File: src/rtl/mem_access_pkg.sv
// mem_access_pkg
// Shared types and helpers for the LC-3 memory access unit.
//   state_e  : access FSM states (IDLE / ACCESS / DONE)
//   io_addr(): all-ones I/O address for a given address width
package mem_access_pkg;

  typedef enum logic [1:0] {
    IDLE   = 2'd0,
    ACCESS = 2'd1,
    DONE   = 2'd2
  } state_e;

  // All-ones address of width w (1..64); the caller casts to its own width.
  function automatic logic [63:0] io_addr(input int unsigned w);
    return {64{1'b1}} >> (64 - w);
  endfunction

endpackage

File: src/rtl/mem_access_unit_if.sv
// mem_access_unit_if
// Request/response handshake between the control FSM and the memory access
// unit, plus the asynchronous SRAM-style port driven by the unit.
//   req_valid/req_write/req_addr/req_wdata : request from control FSM
//   req_ready                              : unit can accept a request
//   resp_valid/resp_rdata                  : one-cycle completion pulse + MDR
//   mem_addr/mem_wdata/mem_rdata           : SRAM address / write / read data
//   mem_ce_n/mem_oe_n/mem_we_n             : SRAM strobes, active-low
// Modports: slave = the access unit, master = control FSM + SRAM side.
interface mem_access_unit_if #(
  parameter int DATA_W = 16,
  parameter int ADDR_W = 16
);
  logic              req_valid;
  logic              req_write;
  logic [ADDR_W-1:0] req_addr;
  logic [DATA_W-1:0] req_wdata;
  logic              req_ready;
  logic              resp_valid;
  logic [DATA_W-1:0] resp_rdata;
  logic [ADDR_W-1:0] mem_addr;
  logic [DATA_W-1:0] mem_wdata;
  logic [DATA_W-1:0] mem_rdata;
  logic              mem_ce_n;
  logic              mem_oe_n;
  logic              mem_we_n;

  modport slave (
    input  req_valid, req_write, req_addr, req_wdata, mem_rdata,
    output req_ready, resp_valid, resp_rdata,
    output mem_addr, mem_wdata, mem_ce_n, mem_oe_n, mem_we_n
  );

  modport master (
    output req_valid, req_write, req_addr, req_wdata, mem_rdata,
    input  req_ready, resp_valid, resp_rdata,
    input  mem_addr, mem_wdata, mem_ce_n, mem_oe_n, mem_we_n
  );
endinterface

File: src/rtl/mem_ld_reg.sv
// mem_ld_reg
// Parametrised load-enable register with synchronous active-low clear.
//   clk   : clock
//   rst_n : synchronous clear to zero, active-low
//   en    : load d on the rising edge
//   d / q : data in / registered data out
module mem_ld_reg #(
  parameter int W = 16
) (
  input  logic         clk,
  input  logic         rst_n,
  input  logic         en,
  input  logic [W-1:0] d,
  output logic [W-1:0] q
);

  always_ff @(posedge clk) begin
    if (!rst_n)  q <= '0;
    else if (en) q <= d;
  end

endmodule

File: src/rtl/mem_wait_counter.sv
// mem_wait_counter
// Loadable down-counter timing how long a memory strobe is held.
//   clk   : clock
//   rst_n : synchronous clear, active-low
//   load  : load WAIT_CYCLES-1
//   dec   : decrement (saturates at zero)
//   zero  : counter currently equals zero
module mem_wait_counter #(
  parameter int WAIT_CYCLES = 2
) (
  input  logic clk,
  input  logic rst_n,
  input  logic load,
  input  logic dec,
  output logic zero
);

  localparam int CNT_W = (WAIT_CYCLES < 1) ? 1 : $clog2(WAIT_CYCLES + 1);
  localparam logic [CNT_W-1:0] LOAD_VAL = CNT_W'(WAIT_CYCLES - 1);

  logic [CNT_W-1:0] cnt_q;

  always_ff @(posedge clk) begin
    if (!rst_n)                     cnt_q <= '0;
    else if (load)                  cnt_q <= LOAD_VAL;
    else if (dec && (cnt_q != '0))  cnt_q <= cnt_q - CNT_W'(1);
  end

  assign zero = (cnt_q == '0);

endmodule

File: src/rtl/mem_access_unit.sv
// mem_access_unit
// LC-3 memory access unit: owns MAR/MDR, serialises control-FSM requests
// onto an asynchronous SRAM port with WAIT_CYCLES of strobe hold time and
// returns a one-cycle response pulse. Also provides the pause display mux.
// Ports:
//   Clk, Reset  : clock, synchronous active-low reset
//   bus         : mem_access_unit_if.slave (request/response + SRAM port)
//   pause/ir_in : pause display mode, IR value shown while paused
//   disp_addr   : pause ? all-ones : MAR
//   disp_data   : pause ? ir_in : MDR
//   sw_in       : switch inputs (I/O map read)
//   hex_out     : hex-display register (I/O map write)
// Optional feature macro: MEM_ACCESS_IOMAP_EN -- when defined, the all-ones
// address is serviced locally (sw_in / hex_out) without SRAM strobes; when
// undefined every address goes to SRAM and hex_out is tied to zero.
module mem_access_unit
  import mem_access_pkg::*;
#(
  parameter int DATA_W      = 16,
  parameter int ADDR_W      = 16,
  parameter int WAIT_CYCLES = 2
) (
  input  logic              Clk,
  input  logic              Reset,
  mem_access_unit_if.slave  bus,
  input  logic              pause,
  input  logic [DATA_W-1:0] ir_in,
  output logic [ADDR_W-1:0] disp_addr,
  output logic [DATA_W-1:0] disp_data,
  input  logic [DATA_W-1:0] sw_in,
  output logic [DATA_W-1:0] hex_out
);

  state_e            state_q, state_d;
  logic [ADDR_W-1:0] mar_q;
  logic [DATA_W-1:0] mdr_q, mdr_d;
  logic              mar_en, mdr_en, hex_en;
  logic              cnt_load, cnt_dec, cnt_zero;
  logic              write_q, write_nxt;
  logic              io_hit;
  logic              ce_n_q, oe_n_q, we_n_q;

  // Address decode for the local I/O location
`ifdef MEM_ACCESS_IOMAP_EN
  localparam logic [ADDR_W-1:0] IO_ADDR = ADDR_W'(io_addr(ADDR_W));
  assign io_hit = (bus.req_addr == IO_ADDR);

  mem_ld_reg #(.W(DATA_W)) u_hex (
    .clk   (Clk),
    .rst_n (Reset),
    .en    (hex_en),
    .d     (bus.req_wdata),
    .q     (hex_out)
  );
`else
  logic unused_io;
  assign io_hit    = 1'b0;
  assign hex_out   = '0;
  assign unused_io = hex_en;
`endif

  // MAR / MDR
  mem_ld_reg #(.W(ADDR_W)) u_mar (
    .clk   (Clk),
    .rst_n (Reset),
    .en    (mar_en),
    .d     (bus.req_addr),
    .q     (mar_q)
  );

  mem_ld_reg #(.W(DATA_W)) u_mdr (
    .clk   (Clk),
    .rst_n (Reset),
    .en    (mdr_en),
    .d     (mdr_d),
    .q     (mdr_q)
  );

  mem_wait_counter #(.WAIT_CYCLES(WAIT_CYCLES)) u_cnt (
    .clk   (Clk),
    .rst_n (Reset),
    .load  (cnt_load),
    .dec   (cnt_dec),
    .zero  (cnt_zero)
  );

  // FSM state register and latched access direction
  always_ff @(posedge Clk) begin
    if (!Reset) begin
      state_q <= IDLE;
      write_q <= 1'b0;
    end else begin
      state_q <= state_d;
      if (mar_en) write_q <= bus.req_write;
    end
  end

  // Next state and datapath enables
  always_comb begin
    state_d  = state_q;
    mar_en   = 1'b0;
    mdr_en   = 1'b0;
    mdr_d    = bus.req_wdata;
    hex_en   = 1'b0;
    cnt_load = 1'b0;
    cnt_dec  = 1'b0;
    unique case (state_q)
      IDLE: begin
        if (bus.req_valid) begin
          mar_en = 1'b1;
          if (io_hit) begin
            // I/O location completes immediately without touching SRAM
            mdr_en  = 1'b1;
            mdr_d   = bus.req_write ? bus.req_wdata : sw_in;
            hex_en  = bus.req_write;
            state_d = DONE;
          end else begin
            mdr_en   = bus.req_write;
            cnt_load = 1'b1;
            state_d  = ACCESS;
          end
        end
      end
      ACCESS: begin
        if (cnt_zero) begin
          mdr_en  = ~write_q;
          mdr_d   = bus.mem_rdata;
          state_d = DONE;
        end else begin
          cnt_dec = 1'b1;
        end
      end
      DONE:    state_d = IDLE;
      default: state_d = IDLE;
    endcase
  end

  // Strobes are flops fed from the next state, so the SRAM pins never see a
  // combinational path from the request inputs. In IDLE the direction comes
  // straight from the request being accepted.
  assign write_nxt = (state_q == IDLE) ? bus.req_write : write_q;

  always_ff @(posedge Clk) begin
    if (!Reset) begin
      ce_n_q <= 1'b1;
      oe_n_q <= 1'b1;
      we_n_q <= 1'b1;
    end else begin
      ce_n_q <= (state_d != ACCESS);
      oe_n_q <= !((state_d == ACCESS) && !write_nxt);
      we_n_q <= !((state_d == ACCESS) &&  write_nxt);
    end
  end

  assign bus.req_ready  = (state_q == IDLE);
  assign bus.resp_valid = (state_q == DONE);
  assign bus.resp_rdata = mdr_q;
  assign bus.mem_addr   = mar_q;
  assign bus.mem_wdata  = mdr_q;
  assign bus.mem_ce_n   = ce_n_q;
  assign bus.mem_oe_n   = oe_n_q;
  assign bus.mem_we_n   = we_n_q;

  assign disp_addr = pause ? '1 : mar_q;
  assign disp_data = pause ? ir_in : mdr_q;

endmodule

File: src/flat_wrapper.sv
// flat-port wrapper written by rule: the top's interface ports become plain ports
module mem_access_unit_flat import mem_access_pkg::*;
#(
  parameter int DATA_W      = 16,
  parameter int ADDR_W      = 16,
  parameter int WAIT_CYCLES = 2
)
  (Clk, Reset, pause, ir_in, disp_addr, disp_data, sw_in, hex_out, bus_req_valid, bus_req_write, bus_req_addr, bus_req_wdata, bus_mem_rdata, bus_req_ready, bus_resp_valid, bus_resp_rdata, bus_mem_addr, bus_mem_wdata, bus_mem_ce_n, bus_mem_oe_n, bus_mem_we_n);
  mem_access_unit_if #(.DATA_W(DATA_W), .ADDR_W(ADDR_W)) bus_i ();
  input  logic Clk;
  input  logic Reset;
  input  logic pause;
  input  logic [DATA_W-1:0] ir_in;
  output logic [ADDR_W-1:0] disp_addr;
  output logic [DATA_W-1:0] disp_data;
  input  logic [DATA_W-1:0] sw_in;
  output logic [DATA_W-1:0] hex_out;
  input wire logic [$bits(bus_i.req_valid)-1:0] bus_req_valid;
  input wire logic [$bits(bus_i.req_write)-1:0] bus_req_write;
  input wire logic [$bits(bus_i.req_addr)-1:0] bus_req_addr;
  input wire logic [$bits(bus_i.req_wdata)-1:0] bus_req_wdata;
  input wire logic [$bits(bus_i.mem_rdata)-1:0] bus_mem_rdata;
  output wire logic [$bits(bus_i.req_ready)-1:0] bus_req_ready;
  output wire logic [$bits(bus_i.resp_valid)-1:0] bus_resp_valid;
  output wire logic [$bits(bus_i.resp_rdata)-1:0] bus_resp_rdata;
  output wire logic [$bits(bus_i.mem_addr)-1:0] bus_mem_addr;
  output wire logic [$bits(bus_i.mem_wdata)-1:0] bus_mem_wdata;
  output wire logic [$bits(bus_i.mem_ce_n)-1:0] bus_mem_ce_n;
  output wire logic [$bits(bus_i.mem_oe_n)-1:0] bus_mem_oe_n;
  output wire logic [$bits(bus_i.mem_we_n)-1:0] bus_mem_we_n;
  assign bus_i.req_valid = bus_req_valid;
  assign bus_i.req_write = bus_req_write;
  assign bus_i.req_addr = bus_req_addr;
  assign bus_i.req_wdata = bus_req_wdata;
  assign bus_i.mem_rdata = bus_mem_rdata;
  assign bus_req_ready = bus_i.req_ready;
  assign bus_resp_valid = bus_i.resp_valid;
  assign bus_resp_rdata = bus_i.resp_rdata;
  assign bus_mem_addr = bus_i.mem_addr;
  assign bus_mem_wdata = bus_i.mem_wdata;
  assign bus_mem_ce_n = bus_i.mem_ce_n;
  assign bus_mem_oe_n = bus_i.mem_oe_n;
  assign bus_mem_we_n = bus_i.mem_we_n;
  mem_access_unit #(.DATA_W(DATA_W), .ADDR_W(ADDR_W), .WAIT_CYCLES(WAIT_CYCLES)) u_core (.Clk(Clk), .Reset(Reset), .bus(bus_i), .pause(pause), .ir_in(ir_in), .disp_addr(disp_addr), .disp_data(disp_data), .sw_in(sw_in), .hex_out(hex_out));
endmodule
File: config.mk
export PLATFORM = ihp-sg13g2
export DESIGN_NAME = mem_access_unit_flat
export DESIGN_NICKNAME = d
export VERILOG_FILES = /design/src/rtl/mem_access_pkg.sv /design/src/rtl/mem_access_unit_if.sv /design/src/rtl/mem_ld_reg.sv /design/src/rtl/mem_wait_counter.sv /design/src/rtl/mem_access_unit.sv /design/src/flat_wrapper.sv
export SDC_FILE = /design/constraint.sdc
export NUM_CORES = 1
export LEC_CHECK = 0
export BUFFER_PORTS_ARGS = -buffer_cell sg13g2_buf_2
export CAP_MARGIN = 20
export CORE_UTILIZATION = 44
export DETAILED_ROUTE_END_ITERATION = 8
export PLACE_DENSITY_LB_ADDON = 0.05
export SYNTH_ARGS = -nofsm -noshare
export SYNTH_HDL_FRONTEND = slang
export SYNTH_SLANG_ARGS = --single-unit
File: constraint.sdc
create_clock -name Clk -period 1.6 [get_ports Clk]
set_input_delay 0.48 -clock Clk [delete_from_list [all_inputs] [get_ports Clk]]
set_output_delay 0.48 -clock Clk [all_outputs]
set_load 0.01 [all_outputs]
==> flow_metrics.tcl, run 1 <==
set metrics [dict create \
    synth_top_area_cell "dfrbpq_1" \
    cts_tree "built" \
    rows 26 \
    cp-end-kind "primary output" \
    hold_path_startpoint "u_core.u_cnt.cnt_q[1]$_SDFFE_PP0P_" \
    path_cells "buf_2 > buf_4 > mux2_1 > buf_2" \
    drtIter0Drc 59 \
    status "finished, final reports clean" \
    cts_buffer_depth 2 \
    initial_core_util_pct 44.9 \
    drv_fanout 0 \
    path_common_cell "buf_2" \
    slew_headroom_pct 90.0 \
    grt_pass1_vias 2347 \
    min_to "u_core.u_cnt.cnt_q[1]$_SDFFE_PP0P_" \
    core_area_um2 9770 \
    ff2ff_path_depth 5 \
    yosys-mux-area-fraction_pct 14.0 \
    root_buffer "buf_4" \
    die_w_um 135 \
    pin_count 186 \
    synth-seq-cells 40 \
    vias_per_cell 4.58 \
    ir_worst_vdd_mv 2.70 \
    synth_xor_area_share_pct 0 \
    postCtsSetupBuffers 0 \
    period_share_pct 94.2 \
    critPathMaxFanout 8 \
    cap_violations 0 \
    clkSinkCount 40 \
    rsz0062_at_grt "false" \
    crit_arrival_ns 1.03 \
    first_pass_iters 4 \
    grt_overflow 0 \
    finClkSkew_ns 0.00322 \
    synth-simple-area-share_pct 17.2 \
    drc_errors 0 \
    stdcell_count 476 \
    power_w 0.00248 \
    wl_per_cell_um 22.8 \
    syn_area_um2 4380 \
    period_needed_ns 1.51 \
    synth_area_leaders "dfrbpq_1, mux2_1, buf_1, a221oi_1, inv_1" \
    slew_viol_final 0 \
    area_growth_pct 38.8 \
    finalSetupTns_ns 0 \
    track_usage_pct 7.88 \
    ant_nets 0 \
    reg2reg_slack_ns 0.41 \
    postCtsHoldBufs 0 \
    synth_compound_area_share_pct 9.44 \
    p_leak_nw 257 \
    place.gp.congestion 0.579 \
    reg2reg_from "u_core.state_q[0]$_SDFF_PN0_" \
    antenna_found_initial 0 \
    hold_viol_final 0 \
    routed_wirelength_um 10800 \
    crit_slowest_cell "mux2_1" \
    cts_resized 0 \
    drive_gt1_share_pct 37.6 \
    clk_pin_slew_ns 0.04 \
    cts_max_level 3 \
    yosysTopAreaCellShare_pct 44.7 \
    worst_pin_slew_ns 0.251 \
    min_path_type "reg2reg" \
    fmax_mhz 663 \
    yosysUniqueCellTypes 23 \
    antenna_cells 0 \
    synth_comb_area_leader "simple AND/OR/NAND/NOR gates" \
    worstSetupStartpointType "primary input" \
    critPathKind "in2out" \
    clock_latency_ns 0.22 \
    grt_pass1_wl_um 15800 \
    r2r_end "u_core.u_mdr.q[0]$_SDFFE_PN0P_" \
    required_ns 1.12 \
    syn_inst 283 \
    dpl_cell_area_um2 5950 \
    dp_cells 467 \
    setup_viol 0 \
    seq_area_frac_synth_pct 44.7 \
    dieArea_um2 18200 \
    hpwl_um 9200 \
    dr_total_vias 2178 \
    taps 0 \
    syn_area_per_cell_um2 15.5 \
    fin_area_um2 6080 \
    critPathMaxStageDelay_ns 0.17 \
    worstHoldPathCells 2 \
    final_nets 563 \
    port_buffers 153 \
    cts_made_buffers 9 \
    powerDensity_nw_per_um2 408 \
    grt_start_max_net_pins 9 \
    synth_warnings 1 \
    die_h_um 135 \
]
## kinds of logic after synthesis
group	after synthesis
and+or+nand+nor	87
AOI/OAI and AO/OA	36
buffers and inverters	85
other	2
DFF	40
muxes	33
## worst max path at each step
stage                from             to  slack [ns]
CTS                 pause   disp_data[3]        0.08
detailed placement  pause   disp_data[3]        0.09
finish              pause   disp_data[3]        0.09
floorplan           pause  disp_data[10]        0.11
global route        pause   disp_addr[7]        0.05
global placement    pause   disp_data[4]        0.09
## cells in the mapped netlist
master and number:
nand2_1 20, inv_1 34, buf_16 1, nand3_1 19, nor2b_1 18, nor2_1 6
buf_2 6, buf_1 42, nand2_2 3, mux2_2 7, dfrbpq_1 40, a221oi_1 16
nand3b_1 1, tielo 1, tiehi 1, buf_8 1, or2_1 17, a21oi_1 19
nand2b_1 2, nor2b_2 1, buf_4 1, mux2_1 26, o21ai_1 1
## final cells by class
| type | count | area [um^2] |
|---|---|---|
| Sequential cell | 40 | 1960 |
| Inverter | 34 | 185 |
| Fill cell | 562 | 3680 |
| Multi-Input combinational cell | 156 | 1780 |
| Tie cell | 56 | 406 |
| Timing Repair Buffer | 181 | 1620 |
| Clock buffer | 9 | 131 |
## report_power, final
part | total [W] | switching, W | internal [W]
clock network | 0.000419 | 0.000213 | 0.000206
logic | 0.000553 | 0.000267 | 0.000286
registers | 0.00151 | 0.0000500 | 0.00146
## placed cells by master (no fill, tap or decap)
cell type,synthesis,routed
nand2_2,3,3
or2_1,17,17
tielo,1,16
buf_2,6,157
tiehi,1,40
nor2_1,6,6
mux2_2,7,7
nand3b_1,1,1
nor2b_1,18,18
o21ai_1,1,1
a21oi_1,19,19
nand2_1,20,20
nor2b_2,1,1
mux2_1,26,26
a221oi_1,16,16
buf_8,1,1
nand3_1,19,19
buf_4,1,10
inv_1,34,34
buf_1,42,22
nand2b_1,2,2
dfrbpq_1,40,40
## sequential cells by signal (all words and copies together) (netlist names)
name,cells
u_core.bus.mem_we_n,1
u_core.bus.mem_oe_n,1
u_core.bus.mem_ce_n,1
u_core.state_q,2
u_core.write_q,1
u_core.u_cnt.cnt_q,2
u_core.u_mar.q,16
u_core.u_mdr.q,16
## critical path: cells and delay by family
family,cells,cell delay (ns)
buffers and inverters,3,0.38
multiplexers,1,0.17
## per-stage QoR
step                worst slack [ns]  util, %  hold slack [ns]
CTS                           0.0830     62.3            0.302
finish                        0.0926     62.3            0.303
floorplan                      0.105        -            0.266
detailed placement            0.0861     61.0            0.288
global placement              0.0919     61.0            0.288
global route                  0.0539     62.3            0.323
## metal layers
| layer | wire (um) | GRT usage (%) | up-vias | part of all wire, % |
|---|---|---|---|---|
| Metal1 | - | - | 1262 | - |
| Metal2 | 6400 | 21.1 | 914 | 59 |
| Metal3 | 4430 | 11.5 | 2 | 41 |
| Metal4 | 10 | 0 | 0 | 0.092 |
| Metal5 | 0 | 0 | - | 0 |
(Power assumes the default switching activity.)
==> run 2, diff against run 1 <==
--- a/config.mk
+++ b/config.mk
@@ -5,9 +5,11 @@
 export SDC_FILE = /design/constraint.sdc
 export NUM_CORES = 1
 export LEC_CHECK = 0
+export ABC_AREA = 1
 export BUFFER_PORTS_ARGS = -buffer_cell sg13g2_buf_2
 export CAP_MARGIN = 20
-export CORE_UTILIZATION = 44
+export CORE_UTILIZATION = 45
+export CTS_BUF_LIST = sg13g2_buf_4 sg13g2_buf_8
 export DETAILED_ROUTE_END_ITERATION = 8
 export PLACE_DENSITY_LB_ADDON = 0.05
 export SYNTH_ARGS = -nofsm -noshare
==> run 2 against run 1 <==
Net effect: cell area rose by 1.9%; clock power rose by 2%; sequential share of layout area fell by 0.59 points; clock skew rose by 0.0013 ns; synthesized cell count rose by 25%; die area fell by 1.0%; clock-buffer cell count did not move; sequential power barely moved; combinational power fell by 1%; register-to-register slack got worse by 0.06 ns; critical endpoint is now disp_addr[4].
==> flow_metrics.tcl, run 2 <==
set metrics [dict create \
    yosysUniqueCellTypes 19 \
    routed_wirelength_um 11900 \
    cts_max_level 3 \
    cts_made_buffers 9 \
    area_growth_pct 40.2 \
    min_to "u_core.u_mar.q[9]$_SDFFE_PN0P_" \
    postCtsHoldBufs 0 \
    reg2reg_slack_ns 0.35 \
    status "finished, final reports clean" \
    synth.most_common_cell "nand2_1" \
    synth_top_area_cell "dfrbpq_1" \
    metal3RoutedLength_um 4830 \
    clkSinkCount 40 \
    power_w 0.00246 \
    worst_pin_slew_ns 0.266 \
    setup_viol 0 \
    port_buffers 153 \
    top_regs "u_core.u_mar.q: 16 flops, u_core.u_mdr.q: 16 flops" \
    slew_headroom_pct 89.4 \
    dr_total_vias 2570 \
    yosysTopAreaCellShare_pct 44.3 \
    first_pass_iters 4 \
    vias_per_cell 4.67 \
    period_share_pct 94.0 \
    wirelength_metal2_um 6790 \
    cts_buffer_depth 2 \
    cp-end-kind "primary output" \
    final_nets 637 \
    grt_pass1_vias 2695 \
    ir_worst_vdd_mv 6.15 \
    required_ns 1.12 \
    critPathKind "in2out" \
    ant_nets 0 \
    final_core_util_pct 66.7 \
    finalSetupTns_ns 0 \
    root_buffer "buf_4" \
    taps 0 \
    syn_area_um2 4420 \
    final_common_cell "buf_2" \
    rows 25 \
    syn_inst 353 \
    synthFlopType "dfrbpq_1" \
    clock_latency_ns 0.22 \
    final_cell_mix "buf_2, nand2_1, dfrbpq_1, tiehi, inv_1" \
    syn_area_per_cell_um2 12.5 \
    worstSetupStartpointType "primary input" \
    num-fill-cells 547 \
    finClkSkew_ns 0.00450 \
    rsz0062_at_grt "false" \
    min_path_type "reg2reg" \
    wl_per_cell_um 21.7 \
    grt_pass1_wl_um 17700 \
    place_ws_ns 0.0502 \
    ys_top_cells_by_count "nand2_1, buf_1, dfrbpq_1" \
    antenna_cells 0 \
    drive_gt1_share_pct 33.5 \
    fmax_mhz 665 \
    cts_tree "built" \
    powerDensity_nw_per_um2 397 \
    period_needed_ns 1.50 \
    path_common_cell "buf_2" \
    initial_core_util_pct 47.5 \
    die_h_um 134 \
    cap_violations 0 \
    reg2reg_from "u_core.u_cnt.cnt_q[1]$_SDFFE_PP0P_" \
    synth-seq-cells 40 \
    hpwl_um 10100 \
    antenna_found_initial 0 \
    grt_start_max_net_pins 9 \
    seq_area_frac_synth_pct 44.3 \
    slew_viol_final 0 \
    p_leak_nw 221 \
    crit_slowest_cell "buf_1" \
    track_usage_pct 8.93 \
    worst-path-buf-inv 4 \
    worstHoldPathCells 2 \
    critical-path-top-delay-family "buffers and inverters" \
    r2r_end "u_core.u_mdr.q[15]$_SDFFE_PN0P_" \
    clk_pin_slew_ns 0.04 \
    critPathMaxFanout 7 \
    ff2ff_path_depth 7 \
    critPathMaxStageDelay_ns 0.17 \
    crit_arrival_ns 1.02 \
    synth_area_leaders "dfrbpq_1, nand2_1, buf_1, nand3_1, o21ai_1" \
    wl_metal4_um 291 \
    hold_viol_final 0 \
    path_cells "buf_2 > inv_1 > buf_1 > nand2_1 > buf_2" \
    synth_warnings 1 \
    postLayoutSetupSlackWorst_ns 0.0964 \
    hold_path_startpoint "u_core.u_mar.q[9]$_SDFFE_PN0P_" \
    place.gp.congestion 0.562 \
    core_area_um2 9300 \
    drtIter0Drc 165 \
    die_w_um 134 \
    pin_count 186 \
    dieArea_um2 18000 \
    grt_overflow 0 \
    drc_errors 0 \
    drv_fanout 0 \
]
[run 2: cell type report]
class | instances | area (um^2) | share of cell area (%)
flip-flops and latches | 40 | 1960 | 31.6
tie cells | 56 | 406 | 6.56
inverters | 40 | 220 | 3.54
clock buffers | 9 | 131 | 2.11
repair buffers | 188 | 1690 | 27.2
multi-input cells | 217 | 1790 | 29.0
[run 2: how the worst max path moves through the flow]
stage | startpoint | to | cells past startpoint
6_report | pause | disp_addr[4] | 5
5_1_grt | pause | disp_addr[0] | 5
4_1_cts | pause | disp_addr[7] | 5
3_5_place_dp | pause | disp_addr[7] | 5
3_3_place_gp | pause | disp_addr[12] | 5
2_1_floorplan | pause | disp_addr[10] | 4
[run 2: tightest hold or removal path: stages (launching register included)]
cell      delay [ns]
dfrbpq_1        0.18
inv_1           0.04
a21oi_1         0.05
[run 2: power breakdown]
group	internal [W]	switching, W
clock	0.000206	0.000221
sequential	0.00145	0.0000324
combinational	0.000237	0.000309
[run 2: stage by stage]
stage               area, um^2  std cells  hold WS (ns)
floorplan                 4810        407         0.275
global placement          6070        541         0.287
detailed placement        6070        541         0.290
CTS                       6200        550         0.303
global route              6200        550         0.326
finish                    6200        550         0.301
[run 2: cells by family (layout without fill, tap and decap cells)]
kind of cell | after synthesis | count (layout) | synth area share [%]
flops | 40 | 40 | 44.3
other cells | 2 | 56 | 0.328
simple gates | 165 | 165 | 29.9
compound gates | 52 | 52 | 10.7
buf+inv | 94 | 237 | 14.7
[run 2: metal layers]
metal   vias up  track usage, %  share of wire (%)
Metal1     1437               -                  -
Metal2     1097            23.3                 57
Metal3       36            13.2                 41
Metal4        0           0.549                2.4
Metal5        -               0                  0
[run 2: timing repair]
item / in CTS / in global routing
gates resized for setup: 0 / 1
setup endpoints to repair: 0 / 2
setup buffers: 0 / 0
endpoints found under the hold margin: 0 / 0
